### src/rtl/ws2812_strip_driver.sv
// ws2812_strip_driver: frame-buffered WS2812 chain serialiser with brightness scaling and latch gap
module ws2812_strip_driver #(
  parameter int NUM_LEDS     = 8,
  parameter int T_BIT        = 60,
  parameter int T0H          = 19,
  parameter int T1H          = 38,
  parameter int RESET_CYCLES = 2880,
  parameter int AW           = (NUM_LEDS > 1) ? $clog2(NUM_LEDS) : 1
) (
  input  logic          clk,
  input  logic          rst,
  input  logic          wr_en,
  input  logic [AW-1:0] wr_addr,
  input  logic [23:0]   wr_rgb,
  input  logic [7:0]    brightness,
  input  logic          start,
  output logic          busy,
  output logic          done,
  output logic          data_out
);
  localparam int TW = $clog2(T_BIT + 1);
  localparam int GW = $clog2(RESET_CYCLES + 1);
  typedef enum logic [1:0] {IDLE, LOAD, BIT, GAP} state_e;
  state_e        state_q, state_d;
  logic [23:0]   pix_q [2**AW];
  logic [23:0]   sr_q, sr_d, pix;
  logic [4:0]    bit_cnt_q, bit_cnt_d;
  logic [TW-1:0] bit_timer_q, bit_timer_d;
  logic [GW-1:0] gap_cnt_q, gap_cnt_d;
  logic [AW-1:0] led_idx_q, led_idx_d;
  logic [7:0]    bright_q, bright_d;
  logic          from_rst_q, from_rst_d;
  logic          done_q, done_d;
  function automatic logic [7:0] scl(input logic [7:0] c, input logic [7:0] b);
    return 8'((16'(c) * (16'(b) + 16'd1)) >> 8);
  endfunction
  always_ff @(posedge clk)
    if (wr_en && int'(wr_addr) < NUM_LEDS) pix_q[wr_addr] <= wr_rgb;
  assign pix = pix_q[led_idx_q];
  // gap entered from reset must not report a completed frame
  always_ff @(posedge clk or posedge rst)
    if (rst) begin
      state_q     <= GAP;
      sr_q        <= '0;
      bit_cnt_q   <= '0;
      bit_timer_q <= '0;
      gap_cnt_q   <= '0;
      led_idx_q   <= '0;
      bright_q    <= '0;
      from_rst_q  <= 1'b1;
      done_q      <= 1'b0;
    end else begin
      state_q     <= state_d;
      sr_q        <= sr_d;
      bit_cnt_q   <= bit_cnt_d;
      bit_timer_q <= bit_timer_d;
      gap_cnt_q   <= gap_cnt_d;
      led_idx_q   <= led_idx_d;
      bright_q    <= bright_d;
      from_rst_q  <= from_rst_d;
      done_q      <= done_d;
    end
  always_comb begin
    state_d     = state_q;
    sr_d        = sr_q;
    bit_cnt_d   = bit_cnt_q;
    bit_timer_d = bit_timer_q;
    gap_cnt_d   = gap_cnt_q;
    led_idx_d   = led_idx_q;
    bright_d    = bright_q;
    from_rst_d  = from_rst_q;
    done_d      = 1'b0;
    case (state_q)
      IDLE: if (start) begin
        bright_d  = brightness;
        led_idx_d = '0;
        state_d   = LOAD;
      end
      LOAD: begin
        sr_d        = {scl(pix[15:8], bright_q), scl(pix[23:16], bright_q), scl(pix[7:0], bright_q)};
        bit_cnt_d   = 5'd23;
        bit_timer_d = '0;
        state_d     = BIT;
      end
      BIT: if (bit_timer_q == TW'(T_BIT - 1)) begin
        bit_timer_d = '0;
        if (bit_cnt_q != 5'd0) begin
          sr_d      = sr_q << 1;
          bit_cnt_d = bit_cnt_q - 5'd1;
        end else if (led_idx_q != AW'(NUM_LEDS - 1)) begin
          led_idx_d = led_idx_q + AW'(1);
          state_d   = LOAD;
        end else begin
          gap_cnt_d  = '0;
          from_rst_d = 1'b0;
          state_d    = GAP;
        end
      end else bit_timer_d = bit_timer_q + TW'(1);
      GAP: if (gap_cnt_q == GW'(RESET_CYCLES - 1)) begin
        done_d  = !from_rst_q;
        state_d = IDLE;
      end else gap_cnt_d = gap_cnt_q + GW'(1);
      default: state_d = GAP;
    endcase
  end
  assign busy     = state_q != IDLE;
  assign done     = done_q;
  assign data_out = (state_q == BIT) && (bit_timer_q < (sr_q[23] ? TW'(T1H) : TW'(T0H)));
endmodule

### config.mk
export PLATFORM = ihp-sg13g2
export DESIGN_NAME = ws2812_strip_driver
export DESIGN_NICKNAME = d
export VERILOG_FILES = /design/src/rtl/ws2812_strip_driver.sv
export SDC_FILE = /design/constraint.sdc
export NUM_CORES = 1
export LEC_CHECK = 0
export BUFFER_PORTS_ARGS = -buffer_cell sg13g2_buf_2
export CORE_MARGIN = 20
export CORE_UTILIZATION = 47
export DETAILED_ROUTE_END_ITERATION = 10
export GPL_TIMING_DRIVEN = 0
export PLACE_DENSITY = 0.68
export SYNTH_ARGS = -nofsm -noshare
export SYNTH_HDL_FRONTEND = slang
export SYNTH_SLANG_ARGS = --single-unit
### constraint.sdc
create_clock -name clk -period 7.35 [get_ports clk]
set_input_delay 0.3675 -clock clk [delete_from_list [all_inputs] [get_ports clk]]
set_output_delay 0.3675 -clock clk [all_outputs]
set_load 0.05 [all_outputs]
==> reports/qor.yml, run 1 <==
outcome:
  outcome: "finished, final reports clean"
timing:
  drv_fanout: 0
  maxSlewHeadroom: 0.802
  skew_ps: 15.7
  fin_crit_sh: 0.680
  finalHoldViolations: 0
  fin_setup_tns_ps: 0
  rsz0062_at_grt: "false"
  worst_slack_ps: 2350
  fmax_mhz: 200
  setup_viol: 0
  drv_slew: 0
  tightest_slew_ps: 496
  layout_min_cycle_time_ps: 5000
worst_hold_path:
  hold_depth: 2
  hold_class: "reg2reg"
  min_from: "from_rst_q"
setup_path:
  end_kind: "flip-flop"
  r2r_start: "led_idx_q[2]"
  cp_max_fo: 8
  crit_buf_inv: 10
  critPathSlowestCell: "buf_1"
  worstSetupPathDepth: 27
  startpoint_type: "flip-flop"
  worst_setup_path_startpoint: "led_idx_q[2]"
  cpMostUsedCell: "buf_1"
  critical_path_arrival_ps: 5130
  cp_slowest_stage_delay_ps: 380
  required_ps: 7480
  crit_type: "reg2reg"
  ff2ff_path_depth: 27
  path_delay_family: "buffers and inverters"
clock_tree:
  clock_latency_ps: 270
  hold_buffers: 0
  clock-sinks: 254
  cts_buffer_depth: 3
  htree_levels: 3
  cts_setup_buffers: 0
  numCtsBuffers: 41
  clk_pin_slew_worst_paths_ps: 30
  postCtsResizedCells: 0
  cts_tree: "built"
  clock-root-buffer: "buf_16"
run:
  cap_violations: 0
final_layout:
  n_antenna_cell: 0
  regArea_sq_mm: 0.0124
  fillers: 4354
  drive_gt1_frac: 0.0721
  design_area_sq_mm: 0.0419
  multiInputGateArea_sq_mm: 0.0215
  area_growth_pct: 11.8
  nets: 2853
  stdcell_count: 2814
detailed_routing:
  wl_per_cell_microns: 30.6
  vias: 18800
  drt_first_iter_violations: 1121
  drtAntennaViolNets: 0
  wl_microns: 86000
  first_pass_iters: 5
  route.detailed.drc: 0
  avgViaCountPerCell: 6.66
synth:
  yosys_warnings: 1
  ys.flop_type: "dfrbpq_1"
  ys_seq_elements: 254
  seq_area_frac_synth: 0.332
  syn-cell-area_sq_mm: 0.0375
  synthCells: 2425
  yosysUniqueCellTypes: 41
  syn_avg_cell_area_sq_um: 15.5
power_and_ir_drop:
  p_leak_nw: 2490
  pwr_density_cell_mw_per_mm2: 97.3
  ir_worst_vdd_v: 0.00305
  finalPower_mw: 4.08
floorplan:
  tapCellCount: 0
  fp.coreArea_sq_mm: 0.0777
  start_util: 0.482
  die_h_microns: 322
  die-area_sq_mm: 0.104
  num_rows: 73
  die_w_microns: 322
  boundaryPins: 42
global_routing:
  grt.overflow.total: 0
  grt_pass1_vias: 18300
  antenna_found_initial: 0
  track_usage: 0.107
  grt_pass1_wl_microns: 129000
  grt_max_degree: 9
placed_design:
  placed_cell_area_sq_mm: 0.0400
  io_buffers: 15
  post-place-ws_ps: 2370
  hpwlAfterDp_microns: 69600
  globalplace.congestion: 0.528
  placed_cells_incl_taps: 2771
## tightest hold or removal path, cell delays in order (launching register included)
cell,delay (ps)
dfrbpq_1,160
inv_1,50
nand2_1,40
## placed cells by master (no fill, tap or decap), types with 20 or more instances in the layout
master and count:
buf_2 70, o21ai_1 197, and2_1 84, nor3_1 46
xnor2_1 152, or2_1 20, nand4_1 49, buf_4 38
nor2b_1 30, buf_16 49, mux4_1 43, nand3_1 65
a21oi_1 118, nor2_1 127, inv_1 68, a22oi_1 72
mux2_1 256, dfrbpq_1 254, or3_1 23, buf_1 314
nand2b_1 34, a221oi_1 53, a21o_1 60, tiehi 192
xor2_1 59, nand2_1 252
## logic make-up (layout without fill, tap and decap cells)
kind of cell	count (synthesis)	after routing	share of synthesized area
muxes	300	300	0.168
AOI/OAI and AO/OA	509	509	0.141
and+or+nand+nor	789	789	0.184
xor gates and xnor gates	211	211	0.0817
buffers and inverters	361	559	0.0927
other	1	192	0.000194
DFF	254	254	0.332
## stage by stage
| step | utilization | hold WS (ps) |
|---|---|---|
| final | 0.539 | 285 |
| after global routing | 0.539 | 223 |
| after CTS | 0.539 | 253 |
| after detailed placement | 0.515 | 275 |
| after global placement | 0.502 | 273 |
| after floorplan | - | 258 |
## state kept, by name (all words and copies together), names as in the netlist
name         flops
done             1
bit_cnt_q        5
led_idx_q        3
bit_timer_q      6
bright_q         8
state_q          2
gap_cnt_q       12
from_rst_q       1
pix_q          192
sr_q            24
## metal layers
layer   vias up  part of all wire  wire length [microns]  GRT usage
Metal1     9260                 -                      -          -
Metal5        -            0.0030                    256          0
Metal4       34             0.070                   6020    0.00935
Metal3      738              0.43                  37000      0.166
Metal2     8720              0.50                  42800      0.262
## area by class of cell
type | count | share of cell area
Buffer | 293 | 0.0740
Timing Repair Buffer | 155 | 0.0275
Clock buffer | 41 | 0.0444
Multi-Input combinational cell | 1809 | 0.514
Inverter | 68 | 0.00892
Tie cell | 192 | 0.0333
Sequential cell | 254 | 0.297
Clock inverter | 2 | 0.000260
## cells in the mapped netlist, types with 60 or more instances
master | instances | area, sq um
a21oi_1 | 118 | 1070
nand3_1 | 65 | 590
o21ai_1 | 197 | 1790
inv_1 | 66 | 359
xnor2_1 | 152 | 2210
a21o_1 | 60 | 762
and2_1 | 84 | 762
buf_1 | 174 | 1260
a22oi_1 | 72 | 781
nor2_1 | 127 | 922
nand2_1 | 252 | 1830
dfrbpq_1 | 254 | 12400
mux2_1 | 256 | 4640
## report_power, final
| part | internal (mW) | switching (mW) |
|---|---|---|
| Combinational | 0.297 | 0.309 |
| Sequential | 2.15 | 0.0789 |
| Clock | 0.813 | 0.426 |
## worst paths after layout
path	end	slack (ps)
worst min-delay path	from_rst_q	290
worst max-delay path	sr_q[23]	2350
worst max register to register	sr_q[23]	2350
max in group asynchronous	gap_cnt_q[5]	6040
min in group asynchronous	led_idx_q[2]	580
worst min register to register	from_rst_q	290
(Power assumes the default switching activity.)
==> inputs of run 2 (changes only) <==
clock period = 5 ns   (was 7.35 ns; I/O delays follow)
==> run 2 against run 1 <==
Sequential cell count unchanged. Power increased by 47%. Die area unchanged. Critical endpoint unchanged. Core utilization about the same.
==> reports/qor.yml, run 2 (synthesis results as in run 1) <==
outcome:
  outcome: "finished, final reports clean"  # unchanged
clock_tree:
  cts_setup_buffers: 0  # unchanged
  clock-sinks: 254  # unchanged
  htree_levels: 3  # unchanged
  clock-root-buffer: "buf_16"  # unchanged
  hold_buffers: 0  # unchanged
  cts_tree: "built"  # unchanged
  postCtsResizedCells: 0  # unchanged
  clk_pin_slew_worst_paths_ps: 30  # about the same
  cts_buffer_depth: 3  # unchanged
  numCtsBuffers: 41  # unchanged
  clock_latency_ps: 270  # about the same
final_layout:
  area_growth_pct: 11.8  # about the same
  largest_reg_flops: 192  # unchanged
  final_common_cell: "buf_1"  # unchanged
  reg.largest.list: "pix_q x192, sr_q x24, gap_cnt_q x12"  # unchanged
  regMostFlops: "pix_q"  # unchanged
  drive_gt1_frac: 0.0736  # was 0.0721
  nets: 2853  # unchanged
  n_antenna_cell: 0  # unchanged
  final_cell_mix: "buf_1 (310), mux2_1 (256), dfrbpq_1 (254), nand2_1 (252), o21ai_1 (197)"  # was buf_1 (314), mux2_1 (256), dfrbpq_1 (254), nand2_1 (252), o21ai_1 (197)
setup_path:
  crit_end: "sr_q[23]"  # unchanged
  end_kind: "flip-flop"  # unchanged
  cp_max_fo: 8  # unchanged
  required_ps: 5140  # was 7480 ps
  crit_type: "reg2reg"  # unchanged
  critical_path_arrival_ps: 4730  # was 5130 ps
  startpoint_type: "flip-flop"  # unchanged
  ff2ff_path_depth: 27  # unchanged
  r2r_setup_slack_ps: 400  # was 2350 ps
  r2r_start: "led_idx_q[2]"  # unchanged
  worst_setup_path_startpoint: "led_idx_q[2]"  # unchanged
  r2r_end: "sr_q[23]"  # unchanged
placed_design:
  io_buffers: 15  # unchanged
  globalplace.congestion: 0.528  # unchanged
  hpwlAfterDp_microns: 69600  # unchanged
floorplan:
  tapCellCount: 0  # unchanged
  die_h_microns: 322  # unchanged
  num_rows: 73  # unchanged
  boundaryPins: 42  # unchanged
  die_w_microns: 322  # unchanged
  start_util: 0.482  # unchanged
  fp.coreArea_sq_mm: 0.0777  # unchanged
  die-area_sq_mm: 0.104  # unchanged
timing:
  drv_slew: 0  # unchanged
  drv_fanout: 0  # unchanged
  tightest_slew_ps: 500  # was 496 ps
  rsz0062_at_grt: "false"  # unchanged
  fmax_mhz: 218  # was 200 MHz
  holdWs_ps: 172  # was 285 ps
  layout_min_cycle_time_ps: 4600  # was 5000 ps
  maxSlewHeadroom: 0.801  # was 0.802
  setup_viol: 0  # unchanged
  finalHoldViolations: 0  # unchanged
  fin_setup_tns_ps: 0  # unchanged
  fin_crit_sh: 0.919  # was 0.680
  skew_ps: 15.7  # about the same
global_routing:
  grt_pass1_vias: 18300  # unchanged
  track_usage: 0.107  # unchanged
  grt_pass1_wl_microns: 129000  # unchanged
  grt.overflow.total: 0  # unchanged
  antenna_found_initial: 0  # unchanged
  grt_max_degree: 9  # unchanged
power_and_ir_drop:
  ir_worst_vdd_v: 0.00450  # was 0.00305 V
  p_leak_nw: 2490  # about the same
  pwr_density_cell_mw_per_mm2: 143  # was 97.3 mW/mm^2
worst_hold_path:
  hold_class: "in2reg"  # was reg2reg
  hold_depth: 2  # unchanged
detailed_routing:
  vias: 18800  # about the same
  first_pass_iters: 5  # unchanged
  wl_per_cell_microns: 30.6  # about the same
  drtAntennaViolNets: 0  # unchanged
  route.detailed.drc: 0  # unchanged
  drt_first_iter_violations: 1181  # was 1121
  avgViaCountPerCell: 6.68  # was 6.66
  wl_microns: 86000  # about the same
run:
  cap_violations: 0  # unchanged
run 2: cell types whose count changed in the layout (fill, tap and decap cells not counted):
cell | previous run | this run
buf_2 | 70 | 74
buf_1 | 314 | 310
run 2: how the worst min path moves through the flow:
stage,start,end,slack [ps]
after floorplan,from_rst_q,done,260
after global placement,sr_q[9],sr_q[9],270
after detailed placement,from_rst_q,from_rst_q,280
after CTS,brightness[6],bright_q[6],140
after global routing,brightness[4],bright_q[4],110
final,brightness[6],bright_q[6],170
run 2: per-layer routing:
| layer | GRT usage | part of all wire | vias up | wire (microns) |
|---|---|---|---|---|
| Metal1 | - | - | 9258 | - |
| Metal5 | 0 | 0.0029 | - | 247 |
| Metal4 | 0.00935 | 0.072 | 42 | 6200 |
| Metal2 | 0.262 | 0.49 | 8734 | 42600 |
| Metal3 | 0.166 | 0.43 | 775 | 37000 |
run 2: stage by stage:
stage / setup WS, ps / utilization / area [sq um] / total power, mW / cells
final: 404 / 0.539 / 41900 / 5.99 / 2814
after global routing: 21.0 / 0.539 / 41900 / 6.17 / 2814
after CTS: 33.4 / 0.539 / 41900 / 5.99 / 2814
after detailed placement: 22.7 / 0.515 / 40000 / 4.16 / 2771
after global placement: 1440 / 0.502 / 39000 / 4.08 / 2631
after floorplan: 2030 / - / 38900 / 3.90 / 2616
run 2: worst max-delay path, stage by stage, from the launching register on:
cell and delay, ps:
dfrbpq_1 210, buf_16 100, buf_16 70, buf_2 230, buf_16 140, buf_1 340, buf_4 240, buf_2 230
mux4_1 290, mux2_1 210, buf_2 130, buf_1 190, o21ai_1 110, xnor2_1 130, xnor2_1 130, xnor2_1 190
a22oi_1 120, a221oi_1 240, nand3_1 140, a21o_1 150, nand2_1 70, a21o_1 130, buf_8 80, o21ai_1 70
a22oi_1 170, nand2_2 100, a21o_1 130, a221oi_1 110
run 2: final cells by class:
type	count	area (sq um)
Buffer	293	3100
Clock buffer	41	1860
Clock inverter	2	10.9
Fill cell	4352	35900
Inverter	68	374
Multi-Input combinational cell	1809	21500
Sequential cell	254	12400
Tie cell	192	1390
Timing Repair Buffer	155	1160
run 2: power breakdown:
part           switching [mW]  total (mW)  internal (mW)
clock                   0.628        1.82           1.19
sequential              0.116        3.28           3.16
combinational           0.452       0.888          0.436
total                    1.20        5.99           4.79
==> inputs of run 3 (changes only) <==
--- a/config.mk
+++ b/config.mk
@@ -12,3 +12,2 @@
 export GPL_TIMING_DRIVEN = 0
-export PLACE_DENSITY = 0.68
 export SYNTH_ARGS = -nofsm -noshare
==> constraint.sdc (replaced) <==
create_clock -name clk -period 5 [get_ports clk]
set_input_delay 1 -clock clk [delete_from_list [all_inputs] [get_ports clk]]
set_output_delay 1 -clock clk [all_outputs]
set_load 0.05 [all_outputs]
==> run 3 against run 2 <==
Non-clock buffer count did not move. Setup slack got worse by 33 ps. Routed wire length rose by 0.73%. Critical endpoint is now sr_q[11]. Cell count did not move. Count of clock-buffer cells in the layout did not move.
==> reports/qor.yml, run 3 (synthesis results as in run 1) <==
outcome:
  outcome: "finished, final reports clean"  # unchanged
clock_tree:
  hold_buffers: 0  # unchanged
  cts_buffer_depth: 3  # unchanged
  htree_levels: 3  # unchanged
  cts_tree: "built"  # unchanged
  clock-sinks: 254  # unchanged
  clk_pin_slew_worst_paths_ps: 30  # about the same
  postCtsResizedCells: 0  # unchanged
  numCtsBuffers: 41  # unchanged
  cts_setup_buffers: 0  # unchanged
  clock-root-buffer: "buf_16"  # unchanged
  clock_latency_ps: 270  # about the same
global_routing:
  track_usage: 0.108  # was 0.107
  antenna_found_initial: 0  # unchanged
  grt.overflow.total: 0  # unchanged
  grt_pass1_vias: 18600  # was 18300
  grt_max_degree: 9  # unchanged
  grt_pass1_wl_microns: 130000  # was 129000 microns
placed_design:
  hpwlAfterDp_microns: 70300  # was 69600 microns
  placed_cells_incl_taps: 2771  # unchanged
  globalplace.congestion: 0.529  # was 0.528
  io_buffers: 15  # unchanged
power_and_ir_drop:
  ir_worst_vdd_v: 0.00459  # was 0.00450 V
  pwr_density_cell_mw_per_mm2: 143  # about the same
  p_leak_nw: 2480  # was 2490 nW
final_layout:
  fillers: 4380  # was 4352
  drive_gt1_frac: 0.0739  # was 0.0736
  n_antenna_cell: 0  # unchanged
  area_growth_pct: 11.8  # about the same
  reg.largest.list: "pix_q x192, sr_q x24, gap_cnt_q x12"  # unchanged
  regMostFlops: "pix_q"  # unchanged
  final_cell_mix: "buf_1 (309), mux2_1 (256), dfrbpq_1 (254), nand2_1 (252), o21ai_1 (197)"  # was buf_1 (310), mux2_1 (256), dfrbpq_1 (254), nand2_1 (252), o21ai_1 (197)
  largest_reg_flops: 192  # unchanged
  final_common_cell: "buf_1"  # unchanged
  stdcell_count: 2814  # unchanged
  nets: 2853  # unchanged
timing:
  tightest_slew_ps: 488  # was 500 ps
  setup_viol: 0  # unchanged
  maxSlewHeadroom: 0.805  # was 0.801
  drv_slew: 0  # unchanged
  drv_fanout: 0  # unchanged
  holdWs_ps: 286  # was 172 ps
  skew_ps: 11.1  # was 15.7 ps
  fin_setup_tns_ps: 0  # unchanged
  fmax_mhz: 216  # was 218 MHz
  rsz0062_at_grt: "false"  # unchanged
  finalHoldViolations: 0  # unchanged
  layout_min_cycle_time_ps: 4630  # was 4600 ps
  fin_crit_sh: 0.926  # was 0.919
setup_path:
  critical_path_arrival_ps: 4770  # was 4730 ps
  cp_slowest_stage_delay_ps: 230  # was 340 ps
  cp_max_fo: 8  # unchanged
  required_ps: 5140  # about the same
  cpMostUsedCell: "buf_2"
  crit_type: "reg2reg"  # unchanged
  startpoint_type: "flip-flop"  # unchanged
  end_kind: "flip-flop"  # unchanged
  critPathSlowestCell: "buf_1"  # unchanged
floorplan:
  fp.coreArea_sq_mm: 0.0777  # unchanged
  num_rows: 73  # unchanged
  tapCellCount: 0  # unchanged
  boundaryPins: 42  # unchanged
  die_w_microns: 322  # unchanged
  die_h_microns: 322  # unchanged
  start_util: 0.482  # unchanged
  die-area_sq_mm: 0.104  # unchanged
detailed_routing:
  avgViaCountPerCell: 6.65  # was 6.68
  wl_per_cell_microns: 30.8  # was 30.6 microns
  route.detailed.drc: 0  # unchanged
  metal4WireLength_microns: 6600  # was 6200 microns
  drtAntennaViolNets: 0  # unchanged
  wl_metal2_microns: 42700  # was 42600 microns
  drt_first_iter_violations: 1232  # was 1181
  wl_microns: 86700  # was 86000 microns
  first_pass_iters: 5  # unchanged
  vias: 18700  # was 18800
  wl_metal3_microns: 37200  # was 37000 microns
run:
  cap_violations: 0  # unchanged
worst_hold_path:
  hold_class: "reg2reg"  # was in2reg
-- run 3: path summary, 6_finish.rpt --
check | from | to | slack [ps] | depth (start not counted)
worst max-delay path | bright_q[1] | sr_q[11] | 370 | 29
worst min-delay path | from_rst_q | done | 290 | 2
worst max register to register | bright_q[1] | sr_q[11] | 370 | 29
worst min register to register | from_rst_q | done | 290 | 2
max in group asynchronous | rst | gap_cnt_q[3] | 3130 | 5
min in group asynchronous | rst | bright_q[0] | 1280 | 3
-- run 3: worst max-delay path: cells and delay by family, from the launching register on --
family	cells	cell delay, ps
DFF	1	180
buffers and inverters	12	1840
muxes	1	200
AOI/OAI and AO/OA	5	680
xor gates and xnor gates	2	310
and+or+nand+nor	9	1270
-- run 3: area by class of cell --
type                            instances  area (sq um)  share of cell area
Multi-Input combinational cell       1809         21500               0.514
Sequential cell                       254         12400               0.297
Buffer                                293          3100              0.0740
Clock buffer                           41          1860              0.0444
Tie cell                              192          1390              0.0333
Timing Repair Buffer                  155          1160              0.0277
Inverter                               68           374             0.00892
Clock inverter                          2          10.9            0.000260
-- run 3: metrics by stage --
step                      setup WS, ps  area [sq um]  power, mW   util
after detailed placement          7.47         40000       4.16  0.515
after floorplan                   2030         38900       3.90      -
after global placement            1400         39000       4.09  0.502
after global routing              30.2         41900       6.16  0.539
after CTS                         6.92         41900       5.98  0.539
final                              371         41900       5.98  0.539
-- run 3: metal layers --
metal | GRT usage | part of all wire | vias to the layer above
Metal1 | - | - | 9254
Metal2 | 0.262 | 0.49 | 8707
Metal3 | 0.168 | 0.43 | 718
Metal4 | 0.0116 | 0.076 | 24
Metal5 | 0 | 0.0011 | -
-- run 3: power breakdown --
part	internal, mW	switching (mW)	total [mW]
combinational	0.436	0.449	0.885
sequential	3.16	0.115	3.28
clock	1.19	0.623	1.82
total	4.79	1.19	5.98
